<file path="config.mk">
export PLATFORM = asap7
export DESIGN_NAME = mem_port_arbiter
export DESIGN_NICKNAME = d
export VERILOG_FILES = /design/src/rtl/mem_port_arbiter.sv
export SDC_FILE = /design/constraint.sdc
export NUM_CORES = 1
export LEC_CHECK = 0
export BUFFER_PORTS_ARGS = -buffer_cell BUFx2_ASAP7_75t_R
export CORE_ASPECT_RATIO = 1.5
export CORE_MARGIN = 2
export CORE_UTILIZATION = 35
export CORNER = BC
export DETAILED_ROUTE_END_ITERATION = 12
export GPL_ROUTABILITY_DRIVEN = 0
export PLACE_DENSITY = 0.83
export SETUP_SLACK_MARGIN = 30.0
export SKIP_CTS_REPAIR_TIMING = 1
export SLEW_MARGIN = 5
export SYNTH_ARGS = -nofsm -noshare
export SYNTH_HDL_FRONTEND = slang
export SYNTH_SLANG_ARGS = --single-unit
</file>
<file path="constraint.sdc">
# times in ps, capacitances in fF
create_clock -name clk -period 190 [get_ports clk]
set_input_delay 38 -clock clk [delete_from_list [all_inputs] [get_ports clk]]
set_output_delay 38 -clock clk [all_outputs]
set_load 10 [all_outputs]
</file>
<file path="src/rtl/mem_port_arbiter.sv">
// Shares one synchronous single-ported memory between the CPU and the GPU frame loader.
// The GPU wins ties, but a run-length limit guarantees the CPU a grant under continuous GPU traffic.
module mem_port_arbiter_chk (
  input logic clk,
  input logic clr,
  input logic cpu_req,
  input logic gpu_req,
  input logic cpu_gnt,
  input logic gpu_gnt,
  input logic cpu_rvalid,
  input logic gpu_rvalid
);
  a_gnt_onehot: assert property (@(posedge clk) disable iff (!clr) !(cpu_gnt && gpu_gnt));
  a_rvalid_onehot: assert property (@(posedge clk) disable iff (!clr) !(cpu_rvalid && gpu_rvalid));
  a_cpu_gnt_req: assert property (@(posedge clk) disable iff (!clr) cpu_gnt |-> cpu_req);
  a_gpu_gnt_req: assert property (@(posedge clk) disable iff (!clr) gpu_gnt |-> gpu_req);
  a_no_idle: assert property (@(posedge clk) disable iff (!clr) (cpu_req || gpu_req) |-> (cpu_gnt || gpu_gnt));
endmodule

module mem_port_arbiter #(
  parameter int ADDR_WIDTH  = 16,
  parameter int DATA_WIDTH  = 16,
  parameter int MAX_GPU_RUN = 4
) (
  input  logic                  clk,
  input  logic                  clr,
  input  logic                  cpu_req,
  input  logic [ADDR_WIDTH-1:0] cpu_addr,
  input  logic [DATA_WIDTH-1:0] cpu_wdata,
  input  logic                  cpu_we,
  output logic                  cpu_gnt,
  output logic                  cpu_rvalid,
  output logic [DATA_WIDTH-1:0] cpu_rdata,
  input  logic                  gpu_req,
  input  logic [ADDR_WIDTH-1:0] gpu_addr,
  input  logic [DATA_WIDTH-1:0] gpu_wdata,
  input  logic                  gpu_we,
  output logic                  gpu_gnt,
  output logic                  gpu_rvalid,
  output logic [DATA_WIDTH-1:0] gpu_rdata,
  output logic [ADDR_WIDTH-1:0] mem_addr,
  output logic [DATA_WIDTH-1:0] mem_wdata,
  output logic                  mem_we,
  input  logic [DATA_WIDTH-1:0] mem_rdata,
  output logic [1:0]            owner
);
  localparam int RUN_W = $clog2(MAX_GPU_RUN + 1);
  localparam logic [RUN_W-1:0] RUN_MAX = RUN_W'(MAX_GPU_RUN);
  localparam logic [1:0] TAG_NONE = 2'b00;
  localparam logic [1:0] TAG_CPU  = 2'b01;
  localparam logic [1:0] TAG_GPU  = 2'b10;

  logic [RUN_W-1:0] gpu_run_r;
  logic [RUN_W-1:0] gpu_run_next_s;
  logic [1:0]       rd_tag_r;
  logic [1:0]       rd_tag_next_s;
  logic [1:0]       owner_r;
  logic [1:0]       owner_next_s;
  logic             cpu_win_s;
  logic             gpu_win_s;

  function automatic logic [1:0] grant_code(input logic cpu_hit, input logic gpu_hit);
    case ({cpu_hit, gpu_hit})
      2'b10:   grant_code = TAG_CPU;
      2'b01:   grant_code = TAG_GPU;
      default: grant_code = TAG_NONE;
    endcase
  endfunction

  // Grant decision: GPU first unless the waiting CPU has seen a full GPU run.
  always_comb begin
    cpu_win_s = 1'b0;
    gpu_win_s = 1'b0;
    if (!clr) begin
      cpu_win_s = 1'b0;
      gpu_win_s = 1'b0;
    end else if (gpu_req && (!cpu_req || (gpu_run_r < RUN_MAX))) begin
      gpu_win_s = 1'b1;
    end else if (cpu_req) begin
      cpu_win_s = 1'b1;
    end else begin
      cpu_win_s = 1'b0;
      gpu_win_s = 1'b0;
    end
  end

  // Memory port mux; an idle port parks on the CPU address with writes disabled.
  always_comb begin
    mem_addr  = cpu_addr;
    mem_wdata = cpu_wdata;
    mem_we    = 1'b0;
    if (gpu_win_s) begin
      mem_addr  = gpu_addr;
      mem_wdata = gpu_wdata;
      mem_we    = gpu_we;
    end else if (cpu_win_s) begin
      mem_addr  = cpu_addr;
      mem_wdata = cpu_wdata;
      mem_we    = cpu_we;
    end else begin
      mem_we    = 1'b0;
    end
  end

  // Next-state for the GPU run counter, read tag and owner.
  always_comb begin
    gpu_run_next_s = gpu_run_r;
    if (!cpu_req || cpu_win_s) begin
      gpu_run_next_s = {RUN_W{1'b0}};
    end else if (gpu_win_s && (gpu_run_r < RUN_MAX)) begin
      gpu_run_next_s = gpu_run_r + RUN_W'(1);
    end else begin
      gpu_run_next_s = gpu_run_r;
    end
    rd_tag_next_s = grant_code(cpu_win_s & ~cpu_we, gpu_win_s & ~gpu_we);
    owner_next_s  = grant_code(cpu_win_s, gpu_win_s);
  end

  // State registers.
  always_ff @(posedge clk or negedge clr) begin
    if (!clr) begin
      gpu_run_r <= {RUN_W{1'b0}};
      rd_tag_r  <= TAG_NONE;
      owner_r   <= TAG_NONE;
    end else begin
      gpu_run_r <= gpu_run_next_s;
      rd_tag_r  <= rd_tag_next_s;
      owner_r   <= owner_next_s;
    end
  end

  assign cpu_gnt    = cpu_win_s;
  assign gpu_gnt    = gpu_win_s;
  assign cpu_rvalid = clr & (rd_tag_r == TAG_CPU);
  assign gpu_rvalid = clr & (rd_tag_r == TAG_GPU);
  assign cpu_rdata  = mem_rdata;
  assign gpu_rdata  = mem_rdata;
  assign owner      = owner_r;

  mem_port_arbiter_chk u_chk (
    .clk        (clk),
    .clr        (clr),
    .cpu_req    (cpu_req),
    .gpu_req    (gpu_req),
    .cpu_gnt    (cpu_gnt),
    .gpu_gnt    (gpu_gnt),
    .cpu_rvalid (cpu_rvalid),
    .gpu_rvalid (gpu_rvalid)
  );
endmodule
</file>
### Word level (Yosys, flattened, before mapping)

Cells that the tools add are included.

* input port bits: 86
* logic and storage cells: 36
* flip-flop bits (word level): 7

* $lt $le $gt $ge: 1
* equality and inequality tests: 6
* bitwise logic cells: 6
* reductions and logical operators: 6
* add/subtract/negate cells: 1
* muxes and demuxes: 13

Operators by type and width (count)
* $mux 16: 2
* $pmux 2 s2: 2
* $mux 1: 7
* $eq 2x1->1 const B: 3
* $eq 2x2->1 const B: 3
* $mux 3: 2
* $and 1x1->1: 4
* $add 3x1->3 const B: 1
* $lt 3x3->1 const B: 1
* $logic_and 1x1->1: 2
* $logic_or 1x1->1: 2
* $not 1->1: 2
* $reduce_bool 2->1: 1
* $logic_not 1->1: 1

### Logic depth before layout (Yosys ltp)

Gate-level depths: netlist of the first run.

* depth after elaboration: 8
* depth in mapped cells: 5
* depth with buffers taken out: 3

### Worst setup path after synthesis of the first run

OpenSTA, ideal clock, no wires.

* kind: input to output
* start point: in clr
* end point: out gpu_gnt
* cell stages on the path: 5
* data arrival time: 143.1 ps
* slack: 8.9 ps
* path buffers: 2
* path through: BUFx6f -> AND2x4 -> OAI21x1 -> BUFx6f -> INVx1

* longest elaborated chain between the ends: 1

RTL lines
* start, declared: line 26 `input logic clr,`
* $mux 1: line 74 `if (!clr) begin`
* end, declared: line 38 `output logic gpu_gnt,`

Every way passes these cells.

### Worst setup path after layout of the first run

* start point: reg gpu_run_r[2]
* end point: out mem_addr[14]

* longest elaborated chain between the ends: 6

RTL lines
* start, declared: line 53 `logic [RUN_W-1:0] gpu_run_r;`
* start signal, assigned: line 122 `gpu_run_r <= {RUN_W{1'b0}};`
* start signal, assigned: line 126 `gpu_run_r <= gpu_run_next_s;`
* $lt 3x3->1: line 77 `end else if (gpu_req && (!cpu_req || (gpu_run_r < RUN_MAX))) begin`
* $logic_or 1x1->1: line 77
* $logic_and 1x1->1: line 77
* $mux 1: line 77
* $mux 1: line 74
* $mux 16: line 92 `if (gpu_win_s) begin`
* end, declared: line 41 `output logic [ADDR_WIDTH-1:0] mem_addr,`

Every way passes these cells.

==> results of run 1 <==
==> critical path: stages (launching register included) <==
cell	delay (ps)
DFFASRHQNx1	48
BUFx6f	19
OAI21x1	11
BUFx6f	17
BUFx4f	15
AO21x2	16
BUFx6f	15
==> cells by family (layout without fill, tap and decap cells) <==
kind of cell	Yosys count	after routing	synth area share, %
buffers and inverters	56	144	26.9
and+or+nand+nor	12	12	7.21
AOI/OAI and AO/OA	72	72	49.0
DFF	7	7	16.6
other	1	7	0.274
==> per-layer routing <==
metal,vias up,part of all wire (%)
M1,683,-
M2,844,31
M3,132,42
M4,103,11
M5,9,16
M6,0,0
M7,-,0
==> through the flow <==
step	power, mW	utilization, %	hold WS (ps)	TNS, ps
after floorplan	0.251	-	21.1	0
after global placement	0.253	53.7	48.1	-55.1
after detailed placement	0.254	53.7	48.5	-76.0
after CTS	0.303	54.4	17.5	-897
after global routing	0.357	62.9	16.7	-906
final	0.348	62.9	18.0	-669
==> layout make-up <==
| cell class | instances | area share, % |
|---|---|---|
| repair buffers | 130 | 47.2 |
| multi-input cells | 84 | 33.1 |
| flip-flops and latches | 7 | 9.54 |
| well taps | 60 | 6.29 |
| inverters | 10 | 1.68 |
| tie cells | 7 | 1.10 |
| clock buffers | 4 | 1.05 |
==> report_power, final <==
group          switching, mW  internal [mW]
combinational          0.135          0.126
sequential           0.00136         0.0367
clock                 0.0211         0.0277
==> registers in the layout, indices dropped and copies added (netlist names) <==
| signal | cells |
|---|---|
| rd_tag_r | 2 |
| gpu_run_r | 3 |
| owner | 2 |
==> synthesized netlist by cell type, drive strengths merged <==
cell type   n  area share (%)
BUF        46              24
OA211      34              25
AO21       32              20
INV        10             2.8
DFFASRHQN   7              17
AND3        5             2.7
OA21        4             2.6
AND2        2             1.5
NOR2        2             1.1
OAI21       2             1.5
AND4        1            0.64
AND5        1            0.73
NAND2       1            0.55
TIEHI       1            0.27
==> how the worst max path moves through the flow <==
| stage | endpoint | cells after the start | start |
|---|---|---|---|
| 2_1_floorplan | mem_wdata[10] | 5 | clr |
| 3_3_place_gp | mem_addr[15] | 6 | clr |
| 3_5_place_dp | mem_addr[15] | 6 | gpu_req |
| 5_1_grt | mem_addr[4] | 6 | gpu_run_r[2] |
| 6_report | mem_addr[14] | 6 | gpu_run_r[2] |
| 4_1_cts | mem_addr[14] | 5 | gpu_run_r[2] |
==> results.rst, run 1 <==
.. list-table::
   :header-rows: 1

   * - Metric
     - Value
   * - Result of the run
     - finished with violations
   * - Failing checks
     - setup timing
   * - Layout filler cell count
     - 260
   * - Critical Path Fanout Max
     - 7
   * - Total iterations of the first detailed-routing run
     - 2
   * - Min-delay src
     - gpu_we
   * - Insertion delay of the later-clocked pin in the worst-skew pair
     - between 20 and 30 ps
   * - Area after detailed placement
     - 23.7 um^2
   * - Remaining antenna violation count after routing
     - 0
   * - Number of global-route vias before repair
     - about 1,700
   * - Wire length of the first global-routing pass
     - ~850 um
   * - Highest achievable clock rate
     - roughly 4.7 GHz
   * - M4 track utilization from global routing
     - ~2.8%
   * - Number of different library cells in the post-synthesis netlist
     - 20
   * - Combined flip-flop and latch cell area
     - between 2 and 3 um^2
   * - Floorplan core area
     - 44.2 um^2
   * - GRT Residual Overflow
     - 0
   * - Cell area after synthesis
     - around 16 um^2
   * - Max-cap violations
     - 0
   * - DR iter-0 viols
     - 42
   * - Period utilisation layout
     - 111%
   * - Largest net degree at the start of global routing
     - 31
   * - Register area share after synthesis
     - ~17%
   * - CTS clock-pin slew for the worst setup and hold paths
     - 12 ps
   * - Type of element capturing the critical path
     - output port
   * - Number of nets in the layout
     - ~330
   * - Total DRC errors in the routed layout
     - 0
   * - Setup Crit Path Kind
     - flop to output port
   * - Worst setup timing slack at the placement stage
     - -4.46 ps
   * - Global-route total usage across every layer
     - 5.68%
   * - Number of synthesized register bits
     - 7
   * - GR peak layer
     - M2
   * - Initial cell density of the core
     - 36.2%
   * - Via count normalized by instance count
     - 5.86
   * - Post-route clock skew
     - between 1.5 and 2 ps
   * - Root buffer cell
     - BUFx2
   * - Worst hold-check path type
     - input pin to flop
   * - Vias
     - 1,771
   * - Commonest non-fill, non-tap cells in the layout
     - 75 x BUFx2, 47 x BUFx6f, 34 x OA211x2, 32 x AO21x2, 10 x BUFx3
   * - I/O pin total
     - 157
   * - Antenna cell count
     - 0
   * - Total count of max-transition violations in the final report
     - 0
   * - Half-perimeter wire length after detailed placement
     - about 510 um
   * - Number of placement rows
     - 30
   * - Area occupied by multi-input gates
     - between 9 and 10 um^2
   * - H-Tree Depth
     - 1
   * - Post-route minimum period
     - roughly 210 ps
   * - PD cells
     - 12,500 mW/mm^2
   * - Synthesized area per cell
     - around 0.11 um^2
   * - Average wire length per cell after detail routing
     - 2.11 um
   * - Buffers from clock root to sink, at most
     - 2
   * - Setup repair after global routing missed its margin
     - yes
   * - Hold violation total from the final report
     - 0
   * - Worst rel slew slack
     - 88.7%
   * - M2 Wirelength
     - between 150 and 200 um
   * - Static leakage
     - 18.5 nW
   * - Share of post-route cells with drive strength above 1
     - just under 90%
   * - Worst Reg-to-Reg Cells
     - 5
   * - Finished layout cell area
     - between 20 and 30 um^2
   * - Transition time of the tightest slew-check pin
     - ~36 ps
   * - M3 track demand over resource
     - 9.87%
   * - Inserted Clock Buffers
     - 3
   * - Post-placement cell count
     - just under 300
   * - Length of routed M3 wiring
     - ~270 um
   * - Instance count along the most critical hold path
     - 2
   * - Horiz. Die Dim
     - 9.52 um
   * - Minimum setup slack among reg-to-reg paths
     - about 43 ps
   * - Die ar.
     - ~120 um^2
   * - Post-route insts no fill
     - approximately 300
   * - Gate count after technology mapping
     - approximately 150
   * - Global Route M2 Usage
     - ~9.9%
   * - Detailed-routed wire length on M4
     - roughly 67 um
   * - WL final
     - 637 um
   * - Setup-violating endpoint count in the final report
     - 35
   * - Worst-case vdd ir drop
     - approximately 4.0 mV
   * - Worst flop-to-flop path endpoint
     - gpu_run_r[1]
   * - Synth warnings
     - 1
   * - Source of the worst register-to-register timing path
     - gpu_run_r[2]
   * - Area overhead of the layout relative to synthesis
     - 74.0%
   * - Clock tree from TritonCTS
     - built
   * - Vertical extent of the die
     - 12.3 um
   * - Min setup slack post-route
     - -21.5 ps
   * - Endpoint of the worst hold path
     - rd_tag_r[1]
   * - Buffers added on ports
     - ~110
   * - Sort of element at the start of the critical path
     - flop
   * - Clock sink count
     - 7
   * - Worst EP arrival
     - between 150 and 200 ps
   * - Most common cell after layout, fill and taps aside
     - BUFx2
   * - CP required
     - approximately 150 ps
Note: power is estimated with default switching activity, not from simulation.
==> run 2: changes to the inputs <==
--- a/config.mk
+++ b/config.mk
@@ -10,9 +10,11 @@
 export CORE_MARGIN = 2
 export CORE_UTILIZATION = 35
 export CORNER = BC
+export CTS_CLUSTER_DIAMETER = 8
 export DETAILED_ROUTE_END_ITERATION = 12
 export GPL_ROUTABILITY_DRIVEN = 0
 export PLACE_DENSITY = 0.83
+export REMOVE_ABC_BUFFERS = 1
 export SETUP_SLACK_MARGIN = 30.0
 export SKIP_CTS_REPAIR_TIMING = 1
 export SLEW_MARGIN = 5
==> results.rst, run 2 (synthesis gave the netlist of run 1 again) <==
.. list-table::
   :header-rows: 1

   * - Metric
     - Value
   * - Max-cap violations
     - 0
   * - Global-route total usage across every layer
     - a little over 6%
   * - Via count normalized by instance count
     - ~6
   * - Most common cell after layout, fill and taps aside
     - BUFx2
   * - Critical path's top delay family
     - buffers and inverters
   * - Combinational cell fraction of total power
     - approximately three quarters
   * - Setup Crit Path Kind
     - flop to output port
   * - Final Core Density
     - between 60% and 70%
   * - PD cells
     - 12,600 mW/mm^2
   * - Hold violation total from the final report
     - 0
   * - Buffers and inverters on the worst path
     - 3
   * - Type of element capturing the critical path
     - output port
   * - Worst EP arrival
     - around 170 ps
   * - WL final
     - around 690 um
   * - Clock tree from TritonCTS
     - built
   * - Wire length of the first global-routing pass
     - approximately 900 um
   * - Switching component of the power
     - between 150 and 200 uW
   * - Buffers added on ports
     - between 100 and 150
   * - CP required
     - between 150 and 200 ps
   * - Number of global-route vias before repair
     - between 1,500 and 2,000
   * - Total iterations of the first detailed-routing run
     - 2
   * - Highest achievable clock rate
     - about 4.9 GHz
   * - Area overhead of the layout relative to synthesis
     - 67.7%
   * - Flip-flop count of the largest register, all copies and words added
     - 3
   * - Min setup slack post-route
     - -13.2 ps
   * - Reg with most FFs
     - gpu_run_r
   * - Inserted Clock Buffers
     - 3
   * - Worst rel slew slack
     - approximately 90%
   * - Part of the total power dissipated in the clock network
     - between 10% and 20%
   * - Largest net degree at the start of global routing
     - 35
   * - Antenna cell count
     - 0
   * - Seq pwr share
     - 11.3%
   * - Static leakage
     - 17.7 nW
   * - DR iter-0 viols
     - 33
   * - H-Tree Depth
     - 1
   * - Period utilisation layout
     - 107%
   * - Vertical extent of the die
     - roughly 12 um
   * - Sort of element at the start of the critical path
     - flop
   * - Setup repair after global routing missed its margin
     - yes
   * - Worst-case vdd ir drop
     - 3.84 mV
   * - Final total power
     - 338 uW
   * - I/O pin total
     - about 160
   * - Floorplan core area
     - about 44 um^2
   * - Average wire length per cell after detail routing
     - 2.33 um
   * - Post-route clock skew
     - roughly 1.3 ps
   * - Post-route minimum period
     - 203 ps
   * - CTS clock-pin slew for the worst setup and hold paths
     - about 11 ps
   * - Worst hold-check path type
     - input pin to flop
   * - Insertion delay of the later-clocked pin in the worst-skew pair
     - between 20 and 30 ps
   * - Crit path max-delay cell type
     - DFFASRHQNx1
   * - Vias
     - about 1,800
   * - CP max stage delay
     - between 40 and 50 ps
   * - Critical Path Fanout Max
     - 10
   * - Share of post-route cells with drive strength above 1
     - a little over four fifths
   * - Initial cell density of the core
     - 36.2%
   * - Ordered cell list for the critical path
     - BUFx6f, BUFx6f, OA211x2, AO21x2, BUFx6f
   * - Fin Setup TNS
     - -366 ps
   * - GRT Residual Overflow
     - 0
   * - Die ar.
     - 117 um^2
   * - Commonest non-fill, non-tap cells in the layout
     - 75 x BUFx2, 45 x BUFx6f, 34 x OA211x2, 29 x AO21x2, 8 x INVx1
   * - Total DRC errors in the routed layout
     - 0
   * - Total count of max-transition violations in the final report
     - 0
   * - Result of the run
     - finished with violations
   * - Number of nets in the layout
     - around 320
   * - Setup-violating endpoint count in the final report
     - 35
   * - Root buffer cell
     - BUFx2
   * - Half-perimeter wire length after detailed placement
     - ~550 um
   * - Fraction of power spent switching nets
     - a little under half
   * - Horiz. Die Dim
     - 9.52 um
   * - Failing checks
     - setup timing
   * - Number of placement rows
     - 30
   * - Transition time of the tightest slew-check pin
     - 35.2 ps
   * - Worst setup timing slack at the placement stage
     - -12.9 ps
   * - Remaining antenna violation count after routing
     - 0
   * - Critical path's most frequent cell
     - BUFx6f
   * - Internal power contribution
     - about 180 uW
   * - Clock sink count
     - 7
   * - Buffers from clock root to sink, at most
     - 2
-- run 2: cell count changes in the layout (fill, tap and decap cells not counted), sizes merged --
cell,before,now
BUF,134,126
-- run 2: path summary, 6_finish.rpt --
| check | from | end | slack, ps | cells past startpoint |
|---|---|---|---|---|
| worst max-delay path | gpu_run_r[2] | mem_wdata[7] | -13 | 5 |
| worst min-delay path | gpu_we | rd_tag_r[1] | 18 | 2 |
| worst max register to register | gpu_run_r[2] | rd_tag_r[0] | 48 | 5 |
| worst min register to register | gpu_run_r[0] | gpu_run_r[0] | 61 | 1 |
| max in group asynchronous | clr | gpu_run_r[2] | 156 | 2 |
| min in group asynchronous | clr | gpu_run_r[0] | 20 | 2 |
-- run 2: per-stage QoR --
step	instances	area, um^2	hold WS (ps)
CTS	291	23.6	17.7
finish	294	26.8	17.7
floorplan	108	12.4	21.1
global placement	287	23.3	47.3
detailed placement	287	23.3	47.5
global route	294	26.8	16.7
-- run 2: power groups by stage --
stage	Clock, mW	Combinational [mW]	Sequential [mW]
floorplan	0	0.138	0.0388
global placement	0	0.211	0.0388
detailed placement	0	0.212	0.0389
CTS	0.0484	0.212	0.0382
global route	0.0514	0.258	0.0382
finish	0.0486	0.252	0.0381
-- run 2: metal layers --
layer  vias up  routed length (um)  share of wire, %  track usage [%]
M2         844                 193                28             10.1
M5          31                 102                15             4.69
M7           -                   0                 0                0
M4          88                  87                13             4.60
M6           0                  24               3.5             2.28
M3         139                 277                40             10.4
M1         667                   -                 -                -
-- run 2: worst reg2reg max path, stage delays in order, from the launching register on --
cell and delay (ps):
DFFASRHQNx1 42, BUFx6f 18, BUFx6f 16, NAND2x2 10, AND3x1 25, AND2x2 18
-- run 2: layout make-up --
| type | count | area, um^2 |
|---|---|---|
| sequential | 7 | 2.65 |
| inverter | 10 | 0.467 |
| tap | 60 | 1.75 |
| multi-input combinational | 84 | 9.07 |
| clock buffer | 4 | 0.292 |
| timing repair buffer | 122 | 12.3 |
| tie | 7 | 0.306 |
| fill | 253 | 17.4 |
